## src/rtl/rv_pkg.sv

```systemverilog
// Shared definitions between the EX controller and its functional units.
package rv_pkg;

  // Multiply operation select, driven by the EX controller.
  typedef enum logic [1:0] {
    MUL    = 2'b00,
    MULH   = 2'b01,
    MULHSU = 2'b10,
    MULHU  = 2'b11
  } mulctl_e;

  // EX result-source select.
  typedef enum logic [1:0] {
    IFURES_ALU = 2'b00,
    IFURES_MUL = 2'b01,
    IFURES_LSU = 2'b10,
    IFURES_CSR = 2'b11
  } ifuresctl_e;

  // Multiplier sequencer states.
  typedef enum logic [1:0] {
    MS_IDLE = 2'b00,
    MS_CALC = 2'b01,
    MS_DONE = 2'b10
  } mul_state_e;

endpackage

```

## src/rtl/mul_unit.sv

```systemverilog
// Iterative radix-2 shift-add multiplier for the EX stage.
//
// state | meaning
// IDLE  | waiting for start
// CALC  | XLEN shift-add steps, then one sign-fixup/writeback cycle
// DONE  | one-cycle result strobe; start here re-issues back-to-back
module mul_unit
  import rv_pkg::*;
#(
  parameter int XLEN = 32
) (
  input  logic            clk,
  input  logic            rst_n,
  input  logic            start,
  input  logic [1:0]      mulctl,
  input  logic [XLEN-1:0] rs1,
  input  logic [XLEN-1:0] rs2,
  input  logic            flush,
  output logic            busy,
  output logic            mulvalid,
  output logic [XLEN-1:0] mulres
);

  localparam int CW = $clog2(XLEN + 1);
  localparam logic [CW-1:0]     CNT_LAST = CW'(XLEN);
  localparam logic [XLEN-1:0]   ONE_X    = XLEN'(1);
  localparam logic [2*XLEN-1:0] ONE_2X   = (2 * XLEN)'(1);

  mul_state_e        state;
  mulctl_e           op;
  logic              neg;
  logic [XLEN-1:0]   mplier;
  logic [2*XLEN-1:0] mcand;
  logic [2*XLEN-1:0] acc;
  logic [CW-1:0]     cnt;

  logic              s1, s2;
  logic [XLEN-1:0]   mag1, mag2;
  logic [2*XLEN-1:0] acc_step;
  logic [2*XLEN-1:0] prod;
  logic [XLEN-1:0]   res;

  // Operand sign extraction and magnitudes; the most-negative value maps to 2^(XLEN-1) unsigned.
  always_comb begin
    s1 = 1'b0;
    s2 = 1'b0;
    unique case (mulctl)
      MUL, MULH: begin
        s1 = rs1[XLEN-1];
        s2 = rs2[XLEN-1];
      end
      MULHSU:  s1 = rs1[XLEN-1];
      default: ;
    endcase
    mag1 = s1 ? (~rs1 + ONE_X) : rs1;
    mag2 = s2 ? (~rs2 + ONE_X) : rs2;
  end

  // One shift-add step, plus the final sign fixup and word select.
  always_comb begin
    acc_step = mplier[0] ? (acc + mcand) : acc;
    prod     = neg ? (~acc + ONE_2X) : acc;
    res      = (op == MUL) ? prod[XLEN-1:0] : prod[2*XLEN-1:XLEN];
  end

  assign busy = (state == MS_CALC);

  // Sequencer and datapath registers; flush and reset both drop the operation silently.
  always_ff @(posedge clk) begin
    if (!rst_n) begin
      state    <= MS_IDLE;
      op       <= MUL;
      neg      <= 1'b0;
      mplier   <= '0;
      mcand    <= '0;
      acc      <= '0;
      cnt      <= '0;
      mulvalid <= 1'b0;
      mulres   <= '0;
    end else begin
      mulvalid <= 1'b0;
      if (flush) begin
        state <= MS_IDLE;
      end else begin
        unique case (state)
          MS_IDLE, MS_DONE: begin
            if (start) begin
              op     <= mulctl_e'(mulctl);
              neg    <= s1 ^ s2;
              mcand  <= {{XLEN{1'b0}}, mag1};
              mplier <= mag2;
              acc    <= '0;
              cnt    <= '0;
              state  <= MS_CALC;
            end else begin
              state <= MS_IDLE;
            end
          end
          MS_CALC: begin
            if (cnt == CNT_LAST) begin
              acc      <= prod;
              mulres   <= res;
              mulvalid <= 1'b1;
              state    <= MS_DONE;
            end else begin
              acc    <= acc_step;
              mcand  <= mcand << 1;
              mplier <= mplier >> 1;
              cnt    <= cnt + 1'b1;
            end
          end
          default: state <= MS_IDLE;
        endcase
      end
    end
  end

endmodule

```

## config.mk

```make
export PLATFORM = ihp-sg13g2
export DESIGN_NAME = mul_unit
export DESIGN_NICKNAME = d
export VERILOG_FILES = /design/src/rtl/rv_pkg.sv /design/src/rtl/mul_unit.sv
export SDC_FILE = /design/constraint.sdc
export NUM_CORES = 1
export LEC_CHECK = 0
export CAP_MARGIN = 20
export CORE_ASPECT_RATIO = 0.9
export CORE_MARGIN = 20
export CORE_UTILIZATION = 40
export CTS_CLUSTER_DIAMETER = 30
export DETAILED_ROUTE_END_ITERATION = 10
export DONT_BUFFER_PORTS = 1
export SLEW_MARGIN = 15
export SYNTH_ARGS = -nofsm -noshare
export SYNTH_HDL_FRONTEND = slang
export SYNTH_SLANG_ARGS = --single-unit
```

## constraint.sdc

```tcl
create_clock -name clk -period 3.4 [get_ports clk]
set_clock_uncertainty 0.2 [all_clocks]
set_input_delay 0.51 -clock clk [delete_from_list [all_inputs] [get_ports clk]]
set_output_delay 0.51 -clock clk [all_outputs]
set_load 0.01 [all_outputs]
```

==> metrics.md, run 1 <==
| Metric | Value |
|---|---|
| Final-report max-slew violation count | 0 |
| Worst-skew pair later-pin latency | between 0.3 and 0.4 ns |
| Number of buffers created by CTS | 84 |
| Dpl hpwl | around 57000 um |
| Top fanout value on the critical path | 5 |
| Setup crit end kind | flip-flop |
| DIE AREA | approximately 99000 um^2 |
| Sequential share of the synthesized area | 0.331 |
| Placer's final routability congestion estimate | about 0.54 |
| CP arrival | about 3.3 ns |
| Violated checks | fanout limit |
| Remaining number of nets flagged by the antenna check after routing | 0 |
| Minimum clock period after layout | 3.32 ns |
| H-Tree Depth | 4 |
| Overall power after layout | roughly 9.8 mW |
| Worst slew margin relative to its limit | 0.769 |
| Port Buf Inserts | 0 |
| Maximum frequency from static timing analysis | between 300 and 400 MHz |
| Iteration-0 DRC Markers | between 1000 and 1500 |
| Actual slew at the worst max-slew pin | approximately 0.58 ns |
| Wire length of the first global-routing pass | approximately 110000 um |
| WP data required | roughly 3.4 ns |
| Count of inserted antenna diode cells | 0 |
| Top cells by area in the synthesized netlist | dfrbpq_1 33%, nand2_1 7.6%, o21ai_1 7.2% |
| Layout Nets | around 2700 |
| Post-synthesis compound-gate area fraction | 0.203 |
| DRC violations left | 0 |
| Cell type contributing the most total cell area after synthesis | dfrbpq_1 |
| Number of max-fanout violations in the final report | 1 |
| Synth-to-Final Area Change | 19.6% |
| Worst reg2reg path startpoint | acc[3] |
| Average size of a mapped cell | about 13 um^2 |
| Sum of routed wire length over all layers | approximately 73000 um |
| Final setup TNS | 0 ns |
| CTS sink cnt | approximately 200 |
| Final Hold Viols | 0 |
| GRT Overall Usage | 0.0954 |
| I/O pin cnt | about 100 |
| TritonCTS clock tree | done |
| Number of global-route vias before repair | about 16000 |
| Crit-path slowest cell | nor4_2 |
| Pin count of the biggest net entering global routing | 26 |
| Worst IR drop on VDD | 0.00619 V |
| Fraction of layout instances using a drive strength above 1 | 0.0546 |
| Most instantiated library cell after synthesis | nand2_1 |
| Largest family of logic cells by synthesized area | simple AND/OR/NAND/NOR gates |
| Hold path startpoint | rst_n |
| Total via count after detailed routing | between 15000 and 20000 |
| CTS max path bufs | 3 |
| Setup crit start | acc[3] |
| Yosys warning count | 1 |
| Highest cell delay on the worst timing path | roughly 0.24 ns |
| Area fraction in and, or, nand and nor cells after synthesis | 0.259 |
| Cell repeated most along the worst path | nor4_2 |
| Total buffers and inverters traversed by the critical path | 0 |
| Final Cycle Share | 0.977 |
| Initial Utilization | 0.406 |
| Finish-stage setup viols | 0 |
| Number of antenna violations at the first check in global routing | 0 |
| Power Density | approximately 270 nW/um^2 |
| Height of the die | about 300 um |
| Remaining global-route overflow | 0 |
| Sort of element at the start of the critical path | flip-flop |
| Setup repair after global routing missed its margin | yes |
| Average wire per cell in the routed design | ~27 um |
| Leakage Power | 2590 nW |
| Detail-routed via count per cell | roughly 6.2 |
| Placed Instance Area | around 31000 um^2 |
| Flop and latch count out of synthesis | approximately 200 |
| Number of unique standard cell types used by synthesis | 34 |
| Final instance area | between 30000 and 40000 um^2 |
| Placeable core region | 74400 um^2 |
| Buffer cell driving the clock tree root | buf_16 |
| Die W | about 330 um |
| Cell count after synthesis | 2376 |
| Drt pass-1 iters | 4 |
| Worst min-delay path class | in2reg |
| Max Cap Viol | 0 |
| Path type of the worst setup path | reg2reg |
| Number of well taps | 0 |
| Post-CTS Hold Buffers | 0 |
| Clock transition at the registers of the reported paths | 0.02 ns |
| Cell class contributing the biggest share of worst-path delay | simple AND/OR/NAND/NOR gates |
| Leading cell types by count after synthesis | 316 x nand2_1, 294 x nor2_1, 279 x buf_1 |
| Primary FF master, synth | dfrbpq_1 |
| Ordered list of cells on the worst path | nor4_2 > nand4_1 > nor4_2 > nand4_1 > nor4_2 > nand3_1 > nand2b_2 > nor4_2 > nand3_1 > or3_1 > or3_2 > or2_1 > o21ai_1 > xnor2_1 > a21oi_2 > nor2_2 > a21oi_2 > nor2_2 |
| Outcome | finished, violations left |
| Multiplexer share of the synthesized area | 0.00540 |
| Post-Synthesis Cell Area | around 30000 um^2 |
| Area share of the leading cell type in the synthesized netlist | 0.331 |
| XOR/XNOR share of the synthesized area | 0.113 |
| Placement Rows | a little under 70 |
[sequential cells by signal (all words and copies together), names as in the netlist]
register	flops
neg	1
op	2
acc	64
mplier	32
mulvalid	1
state	2
cnt	6
mulres	32
mcand	64
[cell type report]
class                   instances  area, um^2
inverters                      63         343
flip-flops and latches        204       10000
repair buffers                258        1910
multi-input cells            1806       17600
clock inverters                31         198
fillers                      4442       38200
clock buffers                 107        4640
tie cells                     204        1480
[cell usage in the layout (no fill, tap or decap), types with 4 or more instances in the layout]
cell type  count
nand3b_1       8
nor3_1        69
dfrbpq_1     203
inv_2          7
buf_16        97
a221oi_1      43
or3_1         16
a21o_1        42
a22oi_1      100
nand4_1       12
inv_1         84
nand3_1       45
nor4_2         4
and2_1        34
nand2_1      315
buf_2          5
nor2b_1       19
tiehi        204
xor2_1        92
a21oi_2        6
o21ai_1      240
nor2_1       293
mux2_1         9
xnor2_1      144
buf_8         11
and3_1        17
or4_1         11
nor4_1        17
nand2b_1      35
nor2_2         4
or2_1         39
a21oi_1      183
buf_1        251
[final timing paths]
kind	to	slack [ns]	cells after the start
setup reg to reg	mulres[25]	0.08	18
hold / removal	acc[43]	0.09	1
setup / recovery	mulres[25]	0.08	18
hold reg to reg	mplier[3]	0.10	2
[stage by stage]
step	worst slack, ns	instances	hold slack [ns]	util
5_1_grt	-0.110	2673	0.0627	0.486
4_1_cts	0.103	2663	0.0562	0.484
2_1_floorplan	0.0639	2579	0.0692	-
3_3_place_gp	0.167	2525	0.0883	0.419
3_5_place_dp	0.0617	2525	0.0899	0.419
6_report	0.0784	2673	0.0927	0.486
[repair_timing]
item                                    4_1_cts  5_1_grt
endpoints found under the setup margin        0       18
resized for setup                             0       13
setup buffers                                 0       10
[where the power goes]
group          switching (mW)  internal, mW
Sequential             0.0493          3.34
Combinational           0.419         0.230
Clock                    1.36          4.37
Total                    1.83          7.94
[metal layers]
| metal | up-vias | track usage | share of wire | wire length [um] |
|---|---|---|---|---|
| Metal1 | 8438 | - | - | - |
| Metal2 | 7622 | 0.224 | 0.48 | 35200 |
| Metal3 | 553 | 0.161 | 0.46 | 33700 |
| Metal4 | 13 | 0.00349 | 0.051 | 3690 |
| Metal5 | - | 0 | 0.00089 | 65 |
[worst register-to-register path: cells and delay by family (launching register included)]
kind / cells / stage delay [ns]
simple gates: 14 / 2.41
xor+xnor: 1 / 0.18
compound gates: 3 / 0.26
flops: 1 / 0.18
[logic make-up (layout without fill, tap and decap cells)]
family / count (synthesis) / in the layout
multiplexers: 9 / 9
AO/OA/AOI/OAI: 614 / 614
other: 1 / 204
AND/OR/NAND/NOR: 947 / 947
XOR/XNOR: 236 / 236
flip-flops: 204 / 204
buffers and inverters: 365 / 459
Note: power is estimated with default switching activity, not from simulation.
==> run 2: changes to the inputs <==
--- a/config.mk
+++ b/config.mk
@@ -12,6 +12,7 @@
 export CTS_CLUSTER_DIAMETER = 30
 export DETAILED_ROUTE_END_ITERATION = 10
 export DONT_BUFFER_PORTS = 1
+export SETUP_SLACK_MARGIN = 0.5
 export SLEW_MARGIN = 15
 export SYNTH_ARGS = -nofsm -noshare
 export SYNTH_HDL_FRONTEND = slang
==> metrics.md, run 2 (same netlist as run 1, synthesis figures left out) <==
| Metric | Value |
|---|---|
| Outcome | finished, violations left (unchanged) |
| Violated checks | fanout limit, setup timing (was fanout limit) |
| TritonCTS clock tree | done (unchanged) |
| Sum of routed wire length over all layers | 75700 um (was 72700 um) |
| Combined area of the multi-input logic cells | 18000 um^2 (was 17600 um^2) |
| Number of buffers created by CTS | 85 (was 84) |
| Detail-routed via count per cell | 6.26 (was 6.22) |
| H-Tree Depth | 4 (unchanged) |
| Leakage Power | 2540 nW (was 2590 nW) |
| Max Cap Viol | 0 (unchanged) |
| Placed Instance Area | 31200 um^2 (about the same) |
| CP arrival | 3.48 ns (was 3.32 ns) |
| Final Hold Viols | 0 (unchanged) |
| Register area | 10000 um^2 (unchanged) |
| Path type of the worst setup path | reg2reg (unchanged) |
| Remaining number of nets flagged by the antenna check after routing | 0 (unchanged) |
| Top fanout value on the critical path | 2 (was 5) |
| Final Cycle Share | 1.02 (was 0.977) |
| Average wire per cell in the routed design | 27.2 um (about the same) |
| Worst hold margin | 0.0940 ns (was 0.0927 ns) |
| Number of well taps | 0 (unchanged) |
| Number of max-fanout violations in the final report | 1 (unchanged) |
| Placer's final routability congestion estimate | 0.522 (was 0.536) |
| Synth-to-Final Area Change | 24.0% (was 19.6%) |
| Clock transition at the registers of the reported paths | 0.02 ns (about the same) |
| Final-report max-slew violation count | 0 (unchanged) |
| Placeable core region | 74400 um^2 (unchanged) |
| Port Buf Inserts | 0 (unchanged) |
| Cell repeated most along the worst path | buf_2 (was nor4_2) |
| Minimum clock period after layout | 3.48 ns (was 3.32 ns) |
| Final setup TNS | -0.224 ns (was 0 ns) |
| Die W | 330 um (unchanged) |
| CTS max path bufs | 3 (unchanged) |
| Setup repair after global routing missed its margin | yes (unchanged) |
| DIE AREA | 99200 um^2 (unchanged) |
| Remaining global-route overflow | 0 (unchanged) |
| Worst IR drop on VDD | 0.00574 V (was 0.00619 V) |
| Total buffers and inverters traversed by the critical path | 29 (was 0) |
| Number of global-route vias before repair | 16695 (was 16325) |
| Number of fill cells in the layout | 4327 (was 4442) |
| Finish-stage setup viols | 5 (was 0) |
| Final instance area | 37500 um^2 (was 36200 um^2) |
| Sort of element at the start of the critical path | flip-flop (unchanged) |
| Buffer cell driving the clock tree root | buf_16 (unchanged) |
| Layout Nets | 2797 (was 2691) |
| Pin count of the biggest net entering global routing | 26 (unchanged) |
| Commonest cells after routing, fill and taps aside | 313 x buf_1, 303 x nand2_1, 271 x nor2_1 (was 315 x nand2_1, 293 x nor2_1, 251 x buf_1) |
| Pre-CTS WS | 0.0973 ns (was 0.0617 ns) |
| Most frequent standard cell in the layout excluding fill and tap cells | buf_1 (was nand2_1) |
| Number of antenna violations at the first check in global routing | 0 (unchanged) |
| Crit-path slowest cell | nor4_2 (unchanged) |
| Initial Utilization | 0.406 (unchanged) |
| Total via count after detailed routing | 17412 (was 16626) |
| Drt pass-1 iters | 5 (was 4) |
| Worst slew margin relative to its limit | 0.817 (was 0.769) |
| Setup slack of the critical path after layout | -0.0837 ns (was 0.0784 ns) |
| Fraction of layout instances using a drive strength above 1 | 0.102 (was 0.0546) |
| Iteration-0 DRC Markers | 1310 (was 1018) |
| Placement Rows | 68 (unchanged) |
| I/O pin cnt | 104 (unchanged) |
| Highest cell delay on the worst timing path | 0.19 ns (was 0.24 ns) |
| Power Density | 262 nW/um^2 (was 270 nW/um^2) |
| Dpl hpwl | 57800 um (was 57100 um) |
| DRC violations left | 0 (unchanged) |
| Setup crit end kind | flip-flop (unchanged) |
| Cell class contributing the biggest share of worst-path delay | buffers and inverters (was simple AND/OR/NAND/NOR gates) |
| Actual slew at the worst max-slew pin | 0.459 ns (was 0.578 ns) |
| Height of the die | 301 um (unchanged) |
| Largest registers | acc (64), mcand (64) (unchanged) |
| Worst-skew pair later-pin latency | 0.32 ns (about the same) |
| Maximum frequency from static timing analysis | 287 MHz (was 301 MHz) |
| Count of inserted antenna diode cells | 0 (unchanged) |
| GRT Overall Usage | 0.0979 (was 0.0954) |
| Post-CTS Hold Buffers | 0 (unchanged) |
| Worst min-delay path class | in2reg (unchanged) |
| CTS sink cnt | 204 (unchanged) |
| Wire length of the first global-routing pass | 114000 um (was 112000 um) |
| WP data required | 3.39 ns (about the same) |
## run 2: changes by cell type in the layout (fill, tap and decap cells not counted), moves of 5 or more
cell	previous run	this run
a21oi_1	183	154
a21oi_2	6	35
buf_1	251	313
buf_2	5	44
inv_1	84	79
inv_2	7	21
nand2_1	315	303
nand2_2	1	13
nor2_1	293	271
nor2_2	4	26
nor3_1	69	62
nor3_2	2	9
nor4_1	17	11
nor4_2	4	10
## run 2: worst reg2reg max path: cells and delay by family, from the launching register on
kind | cells | stage delay [ns]
xor+xnor | 1 | 0.15
buf+inv | 29 | 2.06
simple gates | 5 | 0.61
flops | 1 | 0.18
compound gates | 2 | 0.15
## run 2: layer usage
metal   global-route usage  wire length [um]  vias up
Metal1                   -                 -     8678
Metal2               0.235             36800     7972
Metal3               0.160             33700      744
Metal4             0.00470              5090       18
Metal5                   0                75        -
## run 2: stage by stage
step / power, mW / utilization / instances
after detailed placement: 4.03 / 0.420 / 2517
after global placement: 4.02 / 0.420 / 2517
after CTS: 9.77 / 0.493 / 2727
after global routing: 10.0 / 0.504 / 2783
after floorplan: 3.89 / - / 2579
final: 9.81 / 0.504 / 2783
## run 2: area by class of cell
| type | instances | share of cell area |
|---|---|---|
| clock buffers | 104 | 0.122 |
| clock inverters | 39 | 0.00697 |
| inverters | 63 | 0.00915 |
| multi-input cells | 1806 | 0.481 |
| flip-flops and latches | 204 | 0.267 |
| tie cells | 204 | 0.0395 |
| repair buffers | 363 | 0.0748 |
## run 2: power breakdown
| group | internal [mW] | switching (mW) | total, mW |
|---|---|---|---|
| combinational | 0.269 | 0.446 | 0.714 |
| sequential | 3.34 | 0.0504 | 3.39 |
| clock | 4.32 | 1.38 | 5.70 |
| total | 7.93 | 1.88 | 9.81 |
## run 2: worst paths after layout
check,startpoint,cells past startpoint,slack [ns],endpoint
setup / recovery,acc[0],37,-0.08,mulres[7]
setup reg to reg,acc[0],37,-0.08,mulres[7]
hold reg to reg,mplier[6],2,0.10,mplier[6]
hold / removal,rst_n,1,0.09,acc[43]
## run 2: timing repair
| action | in CTS | in global routing |
|---|---|---|
| resized for setup | 27 | 105 |
| pin swaps | 35 | 95 |
| setup buffers | 67 | 56 |
| setup endpoints to repair | 36 | 67 |
==> run 3: changes to the inputs <==
--- a/config.mk
+++ b/config.mk
@@ -5,10 +5,12 @@
 export SDC_FILE = /design/constraint.sdc
 export NUM_CORES = 1
 export LEC_CHECK = 0
+export ABC_AREA = 1
 export CAP_MARGIN = 20
 export CORE_ASPECT_RATIO = 0.9
 export CORE_MARGIN = 20
 export CORE_UTILIZATION = 40
+export CTS_BUF_LIST = sg13g2_buf_16
 export CTS_CLUSTER_DIAMETER = 30
 export DETAILED_ROUTE_END_ITERATION = 10
 export DONT_BUFFER_PORTS = 1
==> metrics.md, run 3 <==
| Metric | Value |
|---|---|
| Sort of element at the start of the critical path | flip-flop (unchanged) |
| Layout Nets | 3044 (was 2797) |
| Remaining number of nets flagged by the antenna check after routing | 0 (unchanged) |
| Initial Utilization | 0.408 (was 0.406) |
| Clock transition at the registers of the reported paths | 0.02 ns (about the same) |
| Cell type contributing the most total cell area after synthesis | dfrbpq_1 (unchanged) |
| Power Density | 264 nW/um^2 (was 262 nW/um^2) |
| Worst-skew pair later-pin latency | 0.31 ns (was 0.32 ns) |
| Outcome | finished, violations left (unchanged) |
| Count of inserted antenna diode cells | 0 (unchanged) |
| Routed length on Metal2 | 36600 um (was 36800 um) |
| Final instance area | 37700 um^2 (was 37500 um^2) |
| Drt pass-1 iters | 4 (was 5) |
| Maximum frequency from static timing analysis | 220 MHz (was 287 MHz) |
| Leading cell types by count after synthesis | 391 x nand2_1, 367 x a21oi_1, 294 x nor2_1 (was 316 x nand2_1, 294 x nor2_1, 279 x buf_1) |
| Minimum clock period after layout | 4.54 ns (was 3.48 ns) |
| Primary FF master, synth | dfrbpq_1 (unchanged) |
| CTS max path bufs | 3 (unchanged) |
| GRT Overall Usage | 0.0982 (was 0.0979) |
| Post-Synthesis Cell Area | 27900 um^2 (was 30200 um^2) |
| Final standard cell count with taps included and fillers excluded | 3029 (was 2783) |
| CP arrival | 4.52 ns (was 3.48 ns) |
| Iteration-0 DRC Markers | 933 (was 1310) |
| Worst slew margin relative to its limit | 0.747 (was 0.817) |
| Violated checks | fanout limit, setup timing (unchanged) |
| Worst IR drop on VDD | 0.00839 V (was 0.00574 V) |
| Die W | 318 um (was 330 um) |
| Commonest cells after routing, fill and taps aside | 461 x buf_1, 350 x nand2_1, 333 x a21oi_1 (was 313 x buf_1, 303 x nand2_1, 271 x nor2_1) |
| Path type of the worst setup path | reg2reg (unchanged) |
| H-Tree Depth | 4 (unchanged) |
| Fraction of layout instances using a drive strength above 1 | 0.124 (was 0.102) |
| Cell count after synthesis | 2317 (was 2376) |
| Actual slew at the worst max-slew pin | 0.635 ns (was 0.459 ns) |
| Buffer cell driving the clock tree root | buf_16 (unchanged) |
| Wire length of the first global-routing pass | 109000 um (was 114000 um) |
| Post-CTS Hold Buffers | 0 (unchanged) |
| Detail-routed via count per cell | 5.82 (was 6.26) |
| Placed Instance Area | 30300 um^2 (was 31200 um^2) |
| Leakage Power | 2150 nW (was 2540 nW) |
| Final-report max-slew violation count | 0 (unchanged) |
| Number of well taps | 0 (unchanged) |
| Sum of routed wire length over all layers | 72800 um (was 75700 um) |
| # placed instances | 2638 (was 2517) |
| DIE AREA | 92400 um^2 (was 99200 um^2) |
| Average size of a mapped cell | 12.0 um^2 (was 12.7 um^2) |
| Port Buf Inserts | 0 (unchanged) |
| WP data required | 3.38 ns (was 3.39 ns) |
| Top cells by area in the synthesized netlist | dfrbpq_1 36%, a21oi_1 12%, nand2_1 10% (was dfrbpq_1 33%, nand2_1 7.6%, o21ai_1 7.2%) |
| Pin count of the biggest net entering global routing | 35 (was 26) |
| Highest cell delay on the worst timing path | 0.20 ns (was 0.19 ns) |
| Placer's final routability congestion estimate | 0.516 (was 0.522) |
| Height of the die | 290 um (was 301 um) |
| Dpl hpwl | 52100 um (was 57800 um) |
| Number of max-fanout violations in the final report | 1 (unchanged) |
| Final Cycle Share | 1.33 (was 1.02) |
| Largest registers | acc (64), mcand (64) (unchanged) |
| Area share of the leading cell type in the synthesized netlist | 0.359 (was 0.331) |
| Total via count after detailed routing | 17631 (was 17412) |
| I/O pin cnt | 104 (unchanged) |
| CTS sink cnt | 204 (unchanged) |
| Worst min-delay path class | reg2reg (was in2reg) |
| Metal4 routed WL | 4710 um (was 5090 um) |
| Remaining global-route overflow | 0 (unchanged) |
| Synth-to-Final Area Change | 35.4% (was 24.0%) |
| Crit-path slowest cell | dfrbpq_2 (was nor4_2) |
| Cell class contributing the biggest share of worst-path delay | buffers and inverters (unchanged) |
| DRC violations left | 0 (unchanged) |
| Detailed-routed wire length on Metal3 | 31400 um (was 33700 um) |
| Setup slack of the critical path after layout | -1.14 ns (was -0.0837 ns) |
| Worst hold margin | 0.0896 ns (was 0.0940 ns) |
| Number of global-route vias before repair | 16836 (was 16695) |
| Setup crit end kind | flip-flop (unchanged) |
| Cell repeated most along the worst path | buf_1 (was buf_2) |
| Flop and latch count out of synthesis | 204 (unchanged) |
| Number of buffers created by CTS | 87 (was 85) |
| Average wire per cell in the routed design | 24.0 um (was 27.2 um) |
| Yosys warning count | 1 (unchanged) |
| Placement Rows | 65 (was 68) |
| Most frequent standard cell in the layout excluding fill and tap cells | buf_1 (unchanged) |
| Most instantiated library cell after synthesis | nand2_1 (unchanged) |
| Number of fill cells in the layout | 3839 (was 4327) |
| Number of antenna violations at the first check in global routing | 0 (unchanged) |
| Sequential share of the synthesized area | 0.359 (was 0.331) |
| Placeable core region | 68300 um^2 (was 74400 um^2) |
| TritonCTS clock tree | done (unchanged) |
| Pre-CTS WS | -0.549 ns (was 0.0973 ns) |
| Top fanout value on the critical path | 2 (unchanged) |
| Total buffers and inverters traversed by the critical path | 37 (was 29) |
| Setup repair after global routing missed its margin | yes (unchanged) |
| Final Hold Viols | 0 (unchanged) |
| Max Cap Viol | 0 (unchanged) |
| Number of unique standard cell types used by synthesis | 36 (was 34) |
| Finish-stage setup viols | 69 (was 5) |
## run 3: worst paths after layout
check	endpoint	from	cells after the start	slack [ns]
max reg2reg	mulres[16]	acc[1]	52	-1.14
min	cnt[4]	cnt[4]	2	0.09
min reg2reg	cnt[4]	cnt[4]	2	0.09
max	mulres[16]	acc[1]	52	-1.14
## run 3: worst reg2reg max path, delay by kind of cell, from the launching register on
family	cells	stage delay (ns)
xor+xnor	1	0.12
compound gates	3	0.25
simple gates	11	1.05
flops	1	0.20
buf+inv	37	2.61
## run 3: cell type report
cell class              count  area (um^2)  share of cell area
clock inverters            47          352             0.00933
inverters                 235         1430              0.0378
flip-flops and latches    204        10000               0.265
repair buffers            534         4310               0.114
multi-input cells        1708        15800               0.418
tie cells                 204         1480              0.0392
clock buffers              97         4400               0.117
## run 3: metal layers
| metal | part of all wire | vias up | global-route usage |
|---|---|---|---|
| Metal1 | - | 8944 | - |
| Metal2 | 0.50 | 8004 | 0.239 |
| Metal3 | 0.43 | 668 | 0.156 |
| Metal4 | 0.065 | 15 | 0.00688 |
| Metal5 | 0.0018 | - | 0.000183 |
## run 3: kinds of logic (layout without fill, tap and decap cells)
group	Yosys count	after routing	synth area share
compound gates	678	678	0.232
xor+xnor	93	93	0.0485
buf+inv	404	913	0.0933
flops	204	204	0.359
other cells	1	204	0.000261
simple gates	937	937	0.267
## run 3: power by group
group	internal [mW]	total (mW)	switching [mW]
combinational	0.366	0.896	0.529
clock	4.20	5.61	1.41
sequential	3.39	3.46	0.0702
## run 3: stage by stage
step / setup TNS [ns] / utilization / power (mW)
6_report: -38.41 / 0.553 / 9.96
5_1_grt: -60.07 / 0.553 / 10.2
4_1_cts: -18.14 / 0.536 / 9.83
3_5_place_dp: -18.60 / 0.444 / 4.14
3_3_place_gp: -13.51 / 0.444 / 4.12
2_1_floorplan: -2.56 / - / 3.96
## run 3: repair_timing
item                                    in CTS  in global routing
pin swaps                                   48                109
endpoints found under the setup margin      78                 98
resized for setup                           49                152
setup buffers                              186                 61
